<file path="src/rtl/ras_commit_repair.sv">
// ras_commit_repair: commit-side architectural return address stack with speculative RAS repair
//   Tracks retired calls/returns in a circular stack. On flush_i it pulses rs_clr_o to reset the
//   speculative RAS, then replays the architectural entries oldest first as valid/ready pushes.
//   Ports:
//     clk, rst_n                        clock, synchronous active-low reset
//     cmt_call_i, cmt_ret_i             retiring call (push) / return (pop)
//     cmt_target_i [29:0]               return address [31:2] of the retiring call
//     flush_i                           backend redirect, starts a restore
//     rs_clr_o                          one-cycle clear of the speculative RAS
//     rs_push_o, rs_target_o, rs_ready_i  restore push handshake and data
//     busy_o                            restore in progress
//     cmt_top_o, cmt_cnt_o              architectural top (0 when empty) and entry count
module ras_commit_repair #(
    parameter int STACK_DEPTH = 8
) (
    input  logic                             clk,
    input  logic                             rst_n,
    input  logic                             cmt_call_i,
    input  logic                             cmt_ret_i,
    input  logic [29:0]                      cmt_target_i,
    input  logic                             flush_i,
    output logic                             rs_clr_o,
    output logic                             rs_push_o,
    output logic [29:0]                      rs_target_o,
    input  logic                             rs_ready_i,
    output logic                             busy_o,
    output logic [29:0]                      cmt_top_o,
    output logic [$clog2(STACK_DEPTH+1)-1:0] cmt_cnt_o
);
    localparam int AW = $clog2(STACK_DEPTH);
    localparam int CW = $clog2(STACK_DEPTH+1);
    localparam logic [AW-1:0] ONE_A = 1;
    localparam logic [CW-1:0] ONE_C = 1;
    localparam logic [CW-1:0] FULL = CW'(STACK_DEPTH);
    localparam logic [1:0] IDLE = 2'd0;
    localparam logic [1:0] CLEAR = 2'd1;
    localparam logic [1:0] REPLAY = 2'd2;

    logic [29:0]   mem_q [STACK_DEPTH];
    logic [1:0]    state_q, state_d;
    logic [AW-1:0] head_q, head_d, rptr_q, rptr_d, waddr;
    logic [CW-1:0] cnt_q, cnt_d, rcnt_q, rcnt_d;
    logic          we;

    always_comb begin
        head_d  = head_q;
        cnt_d   = cnt_q;
        we      = 1'b0;
        waddr   = head_q;
        state_d = state_q;
        rcnt_d  = rcnt_q;
        rptr_d  = rptr_q;
        // Commit events are only seen while idle; commit is stalled during a restore.
        if (state_q == IDLE) begin
            if (cmt_call_i && cmt_ret_i && cnt_q != '0) begin
                we    = 1'b1;
                waddr = head_q - ONE_A;
            end else if (cmt_call_i) begin
                we     = 1'b1;
                head_d = head_q + ONE_A;
                cnt_d  = (cnt_q == FULL) ? cnt_q : cnt_q + ONE_C;
            end else if (cmt_ret_i && cnt_q != '0) begin
                head_d = head_q - ONE_A;
                cnt_d  = cnt_q - ONE_C;
            end
        end
        if (state_q == CLEAR) state_d = (rcnt_q == '0) ? IDLE : REPLAY;
        if (state_q == REPLAY && rs_ready_i) begin
            rptr_d = rptr_q + ONE_A;
            rcnt_d = rcnt_q - ONE_C;
            if (rcnt_q == ONE_C) state_d = IDLE;
        end
        // A flush in any state restarts from a snapshot of the post-event stack.
        if (flush_i) begin
            state_d = CLEAR;
            rcnt_d  = cnt_d;
            rptr_d  = head_d - AW'(cnt_d);
        end
    end

    always_ff @(posedge clk) begin
        if (!rst_n) begin
            state_q <= IDLE;
            head_q  <= '0;
            cnt_q   <= '0;
            rcnt_q  <= '0;
            rptr_q  <= '0;
        end else begin
            state_q <= state_d;
            head_q  <= head_d;
            cnt_q   <= cnt_d;
            rcnt_q  <= rcnt_d;
            rptr_q  <= rptr_d;
        end
    end

    always_ff @(posedge clk) begin
        if (rst_n && we) mem_q[waddr] <= cmt_target_i;
    end

    assign rs_clr_o    = state_q == CLEAR;
    assign rs_push_o   = state_q == REPLAY;
    assign busy_o      = state_q != IDLE;
    assign rs_target_o = rs_push_o ? mem_q[rptr_q] : 30'd0;
    assign cmt_top_o   = (cnt_q != '0) ? mem_q[head_q - ONE_A] : 30'd0;
    assign cmt_cnt_o   = cnt_q;
endmodule

</file>
<file path="config.mk">
export PLATFORM = asap7
export DESIGN_NAME = ras_commit_repair
export DESIGN_NICKNAME = d
export VERILOG_FILES = /design/src/rtl/ras_commit_repair.sv
export SDC_FILE = /design/constraint.sdc
export NUM_CORES = 1
export LEC_CHECK = 0
export ABC_AREA = 1
export BUFFER_PORTS_ARGS = -buffer_cell BUFx2_ASAP7_75t_R
export CAP_MARGIN = 25
export CORE_ASPECT_RATIO = 0.8
export CORE_MARGIN = 1.5
export CORE_UTILIZATION = 45
export CORNER = BC
export DETAILED_ROUTE_END_ITERATION = 6
export GPL_ROUTABILITY_DRIVEN = 0
export PLACE_DENSITY = 0.71
export SLEW_MARGIN = 20
export SYNTH_ARGS = -nofsm -noshare
export SYNTH_HDL_FRONTEND = slang
export SYNTH_SLANG_ARGS = --single-unit
</file>
<file path="constraint.sdc">
# times in ps, capacitances in fF
create_clock -name clk -period 280 [get_ports clk]
set_input_delay 14 -clock clk [delete_from_list [all_inputs] [get_ports clk]]
set_output_delay 14 -clock clk [all_outputs]
set_load 5 [all_outputs]
</file>
# Yosys cells after proc, flatten, opt, wreduce, memory -nomap -nowiden
# Memory sizes are Yosys's and may differ from the RTL's. A register that Yosys moved wholly into a read port is not among the register bits.
# Index checks and enable logic that the tools add are counted.
dict set report classes {
  addsub 7
  n_eq_ne 4
  muxes 29
  n_bitwise 1
  reduce_logical 11
}
# op count
set op_table {}
lappend op_table {{$mux 30} 2}
lappend op_table {{$mux 3} 10}
lappend op_table {{$mux 4} 7}
lappend op_table {{$mux 2} 4}
lappend op_table {{$sub 4x1->4 const B} 2}
lappend op_table {{$add 3x1->3 const B} 2}
lappend op_table {{$mux 1} 6}
lappend op_table {{$logic_and 1x1->1} 5}
lappend op_table {{$add 4x1->4 const B} 1}
lappend op_table {{$eq 4x1->1 const B} 1}
lappend op_table {{$eq 4x4->1 const B} 1}
lappend op_table {{$logic_not 4->1} 1}
lappend op_table {{$reduce_bool 2->1} 2}
lappend op_table {{$reduce_bool 4->1} 1}
lappend op_table {{$sub 3x1->3 const B} 1}
lappend op_table {{$sub 3x3->3} 1}
lappend op_table {{$eq 2x1->1 const B} 1}
lappend op_table {{$eq 2x2->1 const B} 1}
lappend op_table {{$logic_not 2->1} 1}
lappend op_table {{$reduce_or 2->1} 1}
lappend op_table {{$not 1->1} 1}
dict set report word_totals {
  regBits 16
  ram_bits 240
  inputBits 36
  memories 1
}
# memory depth width rd rd_clocked_by_memory_dff wr line
set mem_list {}
lappend mem_list {mem_q 8 30 2 1 1 39} ;# logic [29:0] mem_q [STACK_DEPTH];

# Depth between registers and ports, before layout
# Gate-level depths: netlist of run 1.
dict set report depth {
  depth_word 10
  ltp_mapped 15
  ltp_nobuf 14
}

# Worst setup path before layout of run 1
# OpenSTA, ideal clock, no wires.
dict set report synth_timing {
  path_type {register -> register}
  startpoint {register cnt_q[1], in the netlist cmt_cnt_o[1]}
  endpoint {register with a tool-made name}
  setup_ps 11.2
  t_arrival_ps 295.4
  t_required_ps 268.8
  path_slack_ps -26.6
  stages_incl_launch_ff 15
  path_cell_list {DFFHQNx1 -> NAND2x2 -> OAI21x1 -> OAI21x1 -> AO21x1 -> NAND2x1 -> OAI21x1 -> INVx1 -> NAND2x1 -> FAx1 -> INVx1 -> NAND3x1 -> AOI21x1 -> OAI21x1 -> AOI21x1}
}
# item line
set synth_lines {}
lappend synth_lines {{start, declared} 42} ;# logic [CW-1:0] cnt_q, cnt_d, rcnt_q, rcnt_d;
lappend synth_lines {{start signal, assigned} 91} ;# cnt_q <= cnt_d;

# Worst setup path in the final report of run 1
dict set report layout_timing {
  startpoint {register head_q[1]}
  endpoint {output port cmt_top_o[11]}
}
dict set report layout_via {
  elab_chain_cells 3
}
# item line
set layout_lines {}
lappend layout_lines {{start, declared} 41} ;# logic [AW-1:0] head_q, head_d, rptr_q, rptr_d, waddr;
lappend layout_lines {{start signal, assigned} 84} ;# head_q <= '0;
lappend layout_lines {{start signal, assigned} 90} ;# head_q <= head_d;
lappend layout_lines {{$sub 3x1->3} 105} ;# assign cmt_top_o = (cnt_q != '0) ? mem_q[head_q - ONE_A] : 30'd0;
lappend layout_lines {{$mem_v2 8x30} --}
lappend layout_lines {{$mux 30} 105}
lappend layout_lines {{end, declared} 27} ;# output logic [29:0] cmt_top_o,
# No other way between the ends.

==> results by group, run 1 <==
CTS
  • Clock latency on the worst-skew pair: about 65 ps
  • CTS H-tree depth: 1
  • # clock sinks: 259
  • Clk slew on worst S/H paths: 18 ps
  • CTS Root Cell: BUFx8
  • CTS tree: built
  • Inserted Clock Buffers: 15
  • CTS Buffer Depth: 3

GRT
  • M2 Resource Use GR: 25.6%
  • Pin count of the biggest net entering global routing: 65
  • Grt M4 use: 2.15%
  • GR peak layer: M2
  • GR Util M3: a little over a fifth
  • Global-route wire length before repair: 8320 um
  • Gr usage total: a little over a tenth
  • GRT Residual Overflow: 0
  • Vias in the first global route: ~15k

Worst setup path
  • Critical Path End Type: output pin
  • Critical Path Max Stage Delay: approximately 51 ps
  • Req. time, crit path: 266 ps
  • CP max FO: 24
  • Worst-path cell chain: NAND2x2 > BUFx6f > BUFx10 > OA22x2 > OA21x2 > NAND2x1 > OA211x2 > BUFx6f
  • Highest-delay cell along the critical path: DFFHQNx2
  • WP data arrival: 281 ps
  • Crit Path Class: reg -> out
  • Most common cell on crit path: BUFx6f
  • Critical Path Source Type: flop

Finish
  • Ratio of cells with drive above 1 in the final layout: 33.2%
  • Final instance area: 251 um^2
  • Post-layout nets: slightly below 2k
  • Most frequent cells in the layout: AO21x1 (377), DFFHQNx1 (254), BUFx2 (175)
  • Filler cell count: 2313
  • Register Area: 75.6 um^2
  • Antenna diodes: 0
  • Area grow syn2layout: 15.4%
  • Leading cell type in the layout, fill and taps excluded: AO21x1
  • Non-Filler Instances: 2048
  • Multi-input logic area: approximately 130 um^2
  • Fin util: 52.6%

Timing
  • Relative slew slack: 62.4%
  • Final Critical Period: 295 ps
  • Period Utilization, post-route: 105%
  • Peak Freq: 3400 MHz
  • Final Hold Vio Count: 0
  • Max Transition Viols Final: 0
  • Final setup viols: 31
  • Clock skew: 4.83 ps
  • RSZ-0062 raised after global routing: true
  • Worst-Margin Slew: approximately 120 ps
  • Final WS setup: -14.5 ps

Placement
  • Port Buffers: 102
  • Placed cell area: about 220 um^2
  • DP Cell Count: 1842
  • Post-DP HPWL: between 3000 and 4000 um

Drt
  • Per-cell routed wire length: 2.88 um
  • DRT Pass-1 Iters: 4
  • Drt total wl: between 5000 and 6000 um
  • Routed Antenna Nets: 0
  • Drt drc: 0
  • Initial DRC count: 395
  • Via count: ~17k
  • Via/cell ratio: 8.37

Synthesis
  • Largest area contributor in the netlist: DFFHQNx1
  • FF+latch count, synth: 259
  • Post-Synthesis Cells: 1694
  • Post-Syn Nets: 1731
  • Cell variety after synth: 37
  • Synth area leaders: DFFHQNx1 (35%), AO21x1 (15%), OAI21x1 (7.5%), NAND2x1 (7.1%), NOR2x1 (6.4%)
  • Post-synth top area share: 34.8%
  • Top FF cell, synth: DFFHQNx1
  • Area of the mapped netlist: 217 um^2
  • Syn Area/Cell: roughly 0.13 um^2
  • Ys async rst share: 0%
  • Post-synthesis sequential area ratio: 34.8%
  • Synth warn: 1

Floorplan
  • Core area: approximately 480 um^2
  • Die W: ~28 um
  • FP Rows: 72
  • Die height: 22.7 um
  • Initial Utilization: 45.6%
  • Die Area: between 600 and 700 um^2
  • I/O pin total: slightly above 100

Status
  • Failing checks: negative setup slack
  • Outcome: complete, but fails checks

Job
  • Maxcap violations: 0

Min path
  • HP Class: in -> reg

Power
  • PwrDens: 29900 mW/mm^2
  • VDD IR-drop max: 9360 uV
  • Leakage: 171 nW
-- final timing paths --
kind              slack [ps]               startpoint  cells past startpoint                endpoint
setup reg to reg          -4  cmt_cnt_o[1]$_SDFF_PN0_                     11  mem_q[1][22]$_DFFE_PP_
hold reg to reg           36   mem_q[1][24]$_DFFE_PP_                      1  mem_q[1][24]$_DFFE_PP_
hold / removal             2          cmt_target_i[2]                      4   mem_q[4][2]$_DFFE_PP_
setup / recovery         -15     head_q[1]$_SDFF_PN0_                      8           cmt_top_o[11]
-- state kept, by name (all words and copies together), names as in the netlist, named ones only --
| register | count |
|---|---|
| cmt_cnt_o | 4 |
| head_q | 3 |
| mem_q | 240 |
| rcnt_q | 4 |
| rptr_q | 3 |
| state_q | 2 |
-- power by group --
part           switching [mW]  leakage, nW  internal (mW)
registers               0.636         37.7           2.49
logic                    1.53          127           1.75
clock network           0.535         5.83          0.553
total                    2.70          171           4.79
-- stage by stage --
stage                     hold slack, ps  TNS, ps  power, mW  setup slack [ps]
after floorplan                     33.1    -27.3       5.63             -13.7
after global placement              36.1        0       6.02              8.25
after detailed placement            36.4        0       6.05              3.71
after CTS                          0.274    -91.8       7.30             -6.36
after global routing              0.0542     -437       7.68             -18.7
final                               2.32     -186       7.49             -14.5
-- layer usage --
layer  routed length [um]  vias to the layer above
M7                      0                        -
M6                      0                        0
M5                    112                        0
M4                    811                      147
M3                   2820                     1303
M2                   2160                     9439
M1                      -                     6250
-- cell usage after synthesis (2+ instances only) --
master      n
NAND2x2    42
BUFx12f     6
AO21x1    378
AO32x1      4
AO22x1     32
OR4x1       6
BUFx3       8
AOI21x1    18
BUFx6f     19
INVx2       3
AOI22x1    15
AND3x1      7
AO221x1    13
INVx1      51
OA21x2     95
NAND2x1   177
OAI22x1    14
DFFHQNx1  259
NAND3x1     4
BUFx2     136
XOR2x2      7
NOR2x2     10
NOR2x1    160
AOI211x1   15
AND2x2      6
OAI21x1   139
NOR3x1      2
OA22x2     31
OA211x2    29
-- timing repair --
item / 4_1_cts / 5_1_grt
gates resized for setup: 84 / 136
endpoints found under the setup margin: 59 / 126
setup buffers: 16 / 26
endpoints found under the hold margin: 258 / 1
hold buffers: 118 / 1
gates cloned: 6 / 13
pin swaps: 2 / 38
-- cell families (layout without fill, tap and decap cells) --
| logic type | count (synthesis) | after routing | share of synthesized area, % |
|---|---|---|---|
| compound gates | 784 | 784 | 38.0 |
| xor+xnor | 8 | 8 | 0.597 |
| fa+ha+maj | 1 | 1 | 0.0939 |
| buf+inv | 224 | 434 | 8.04 |
| flops | 259 | 259 | 34.8 |
| simple gates | 418 | 418 | 18.5 |
-- layout make-up --
cell class	instances	area share [%]
clock buffer	20	2.13
clock inverter	6	0.337
inverter	54	1.12
multi-input combinational	1211	49.9
sequential	259	30.1
tap	144	1.67
timing repair buffer	354	14.7
-- worst max-delay path: cells and delay by family (launching register included) --
kind,cells,cell delay (ps)
buf+inv,3,49
compound gates,3,72
simple gates,2,21
flops,1,51
No activity file was read; power rests on OpenSTA's default activity.
==> run 2: changes to the inputs <==
Settings changed: PLACE_DENSITY 0.71 to 0.69.
Clock period 280 ps to 360 ps, I/O delays scaled along.
==> results by group, run 2 (same netlist as run 1, synthesis figures left out) <==
Worst setup path
  • CP max FO: 30 (was 24)
  • Critical Path Source Type: flop (unchanged)
  • R2r endpoint: mem_q[7][10]$_DFFE_PP_ (was mem_q[1][22]$_DFFE_PP_)
  • WP data arrival: 335 ps (was 281 ps)
  • Crit Path Class: reg -> out (unchanged)
  • Worst r2r src: cmt_cnt_o[2]$_SDFF_PN0_ (was cmt_cnt_o[1]$_SDFF_PN0_)
  • R2r worst-path depth: 9 (was 11)
  • Reg2Reg Setup Slack: 37 ps (was -4 ps)
  • CP startpoint: head_q[0]$_SDFF_PN0_ (was head_q[1]$_SDFF_PN0_)
  • Req. time, crit path: 342 ps (was 266 ps)
  • Critical Path End Type: output pin (unchanged)

Power
  • Power Total: 5.59 mW (was 7.49 mW)
  • VDD IR-drop max: 6240 uV (was 9360 uV)
  • Sequential power share: 43.5% (was 41.7%)
  • Int Power: 3.59 mW (was 4.79 mW)
  • Leakage: 146 nW (was 171 nW)
  • Clk network pwr share: 15.8% (was 14.5%)
  • PwrDens: 24200 mW/mm^2 (was 29900 mW/mm^2)
  • Comb power frac: 40.7% (was 43.8%)
  • NetSw: 2.00 mW (was 2.70 mW)
  • Sw Share: 35.7% (was 36.0%)

Status
  • Outcome: finished clean (was complete, but fails checks)

GRT
  • Gr usage total: 10.3% (was 10.4%)
  • Pin count of the biggest net entering global routing: 121 (was 65)
  • Vias in the first global route: 14.2k (was 14.6k)
  • GRT Residual Overflow: 0 (unchanged)
  • Global-route wire length before repair: 8180 um (was 8320 um)

Drt
  • Routed Antenna Nets: 0 (unchanged)
  • Drt total wl: 5500 um (was 5900 um)
  • Drt drc: 0 (unchanged)
  • Via/cell ratio: 8.48 (was 8.37)
  • Initial DRC count: 361 (was 395)
  • Via count: 16.2k (was 17.1k)
  • DRT Pass-1 Iters: 4 (unchanged)
  • Per-cell routed wire length: 2.87 um (was 2.88 um)

Timing
  • Period Utilization, post-route: 98.1%
  • Final Critical Period: 353 ps
  • RSZ-0062 raised after global routing: true (unchanged)
  • Relative slew slack: 43.5% (was 62.4%)
  • Peak Freq: 2830 MHz
  • Final Hold Vio Count: 0 (unchanged)
  • Final setup viols: 0 (was 31)
  • Clock skew: 6.39 ps (was 4.83 ps)
  • Max Transition Viols Final: 0 (unchanged)
  • Worst-Margin Slew: 181 ps (was 120 ps)
  • Worst hold slack: 0.00171 ps (was 2.32 ps)
  • Final WS setup: 7.00 ps (was -14.5 ps)

Finish
  • Area grow syn2layout: 6.47% (was 15.4%)
  • Max reg flops: 240 (unchanged)
  • Post-layout nets: 1800 (was 1932)
  • Ratio of cells with drive above 1 in the final layout: 27.2% (was 33.2%)
  • Fin util: 48.5% (was 52.6%)
  • Filler cell count: 2357 (was 2313)
  • Leading cell type in the layout, fill and taps excluded: AO21x1 (unchanged)
  • Largest reg by FF count: mem_q (unchanged)
  • Most frequent cells in the layout: AO21x1 (378), DFFHQNx1 (256), NAND2x1 (176) (was AO21x1 (377), DFFHQNx1 (254), BUFx2 (175))
  • Antenna diodes: 0 (unchanged)

CTS
  • CTS Buffer Depth: 3 (unchanged)
  • CTS Root Cell: BUFx8 (unchanged)
  • Clock latency on the worst-skew pair: 65 ps (about the same)
  • Clk slew on worst S/H paths: 21 ps (was 18 ps)
  • CTS H-tree depth: 1 (unchanged)
  • Inserted Clock Buffers: 15 (unchanged)
  • CTS tree: built (unchanged)
  • # clock sinks: 259 (unchanged)

Floorplan
  • FP Rows: 72 (unchanged)
  • I/O pin total: 103 (unchanged)
  • Die Area: 625 um^2 (unchanged)
  • Core area: 477 um^2 (unchanged)
  • Die height: 22.7 um (unchanged)
  • Die W: 27.6 um (unchanged)
  • Initial Utilization: 45.6% (unchanged)

Min path
  • Hold_sp: cmt_target_i[20] (was cmt_target_i[2])
  • Worst Hold End: mem_q[1][20]$_DFFE_PP_ (was mem_q[4][2]$_DFFE_PP_)
  • Worst hold stages: 5 (was 4)
  • HP Class: in -> reg (unchanged)

Placement
  • Setup slack after placement: 44.9 ps (was 3.71 ps)
  • Post-DP HPWL: 3500 um (was 3420 um)
  • Port Buffers: 102 (unchanged)

Job
  • Maxcap violations: 0 (unchanged)
[run 2: changes by cell type in the layout (fill, tap and decap cells not counted), sizes merged]
cell	delta
CKINVDC	-1
BUF	-128
INV	-4
[run 2: power groups by stage]
stage	clock network [mW]	logic, mW	registers, mW
2_1_floorplan	0	1.97	2.41
3_3_place_gp	0	2.22	2.46
5_1_grt	0.915	2.37	2.46
4_1_cts	0.885	2.26	2.43
6_report	0.883	2.27	2.43
3_5_place_dp	0	2.24	2.47
[run 2: critical path, cell delays in order, from the launching register on]
cell and delay (ps):
DFFHQNx2 57, NOR2x1 26, BUFx3 30, INVx1 15, BUFx5 33, OA22x2 24, OA21x2 16, NAND2x1 6
OA211x2 28, BUFx2 21
[run 2: metrics by stage]
stage | area, um^2 | TNS, ps | instances
2_1_floorplan | 217 | 0 | 1694
3_3_place_gp | 220 | 0 | 1819
3_5_place_dp | 220 | 0 | 1819
4_1_cts | 231 | 0 | 1914
5_1_grt | 231 | -0.384 | 1915
6_report | 231 | 0 | 1915
[run 2: worst max-delay path by stage]
stage | endpoint | slack, ps | cells after the start
2_1_floorplan | flop | 53 | 14
3_3_place_gp | flop | 49 | 14
3_5_place_dp | flop | 45 | 14
4_1_cts | cmt_top_o[23] | 0.2 | 9
5_1_grt | cmt_top_o[23] | -0.4 | 9
6_report | cmt_top_o[23] | 7 | 9
[run 2: final cells by class]
class	count	area, um^2	area share (%)
Clock buffer	24	6.28	2.72
Clock inverter	1	0.0729	0.0315
Inverter	54	2.48	1.07
Multi-Input combinational cell	1211	124	53.7
Sequential cell	259	75.6	32.7
Tap cell	144	4.20	1.81
Timing Repair Buffer	222	18.4	7.95
[run 2: what timing repair did]
item / in CTS / in global routing
resized for setup: 3 / 3
hold buffers: 70 / 0
endpoints found under the hold margin: 255 / 0
setup buffers: 0 / 0
endpoints found under the setup margin: 9 / 12
[run 2: routing by layer]
metal	track usage, %	routed length (um)	vias to the layer above
M1	-	-	5986
M2	26.4	2180	8969
M3	20.1	2540	1185
M4	2.02	670	104
M5	1.37	111	0
M6	0	0	0
M7	0	0	-
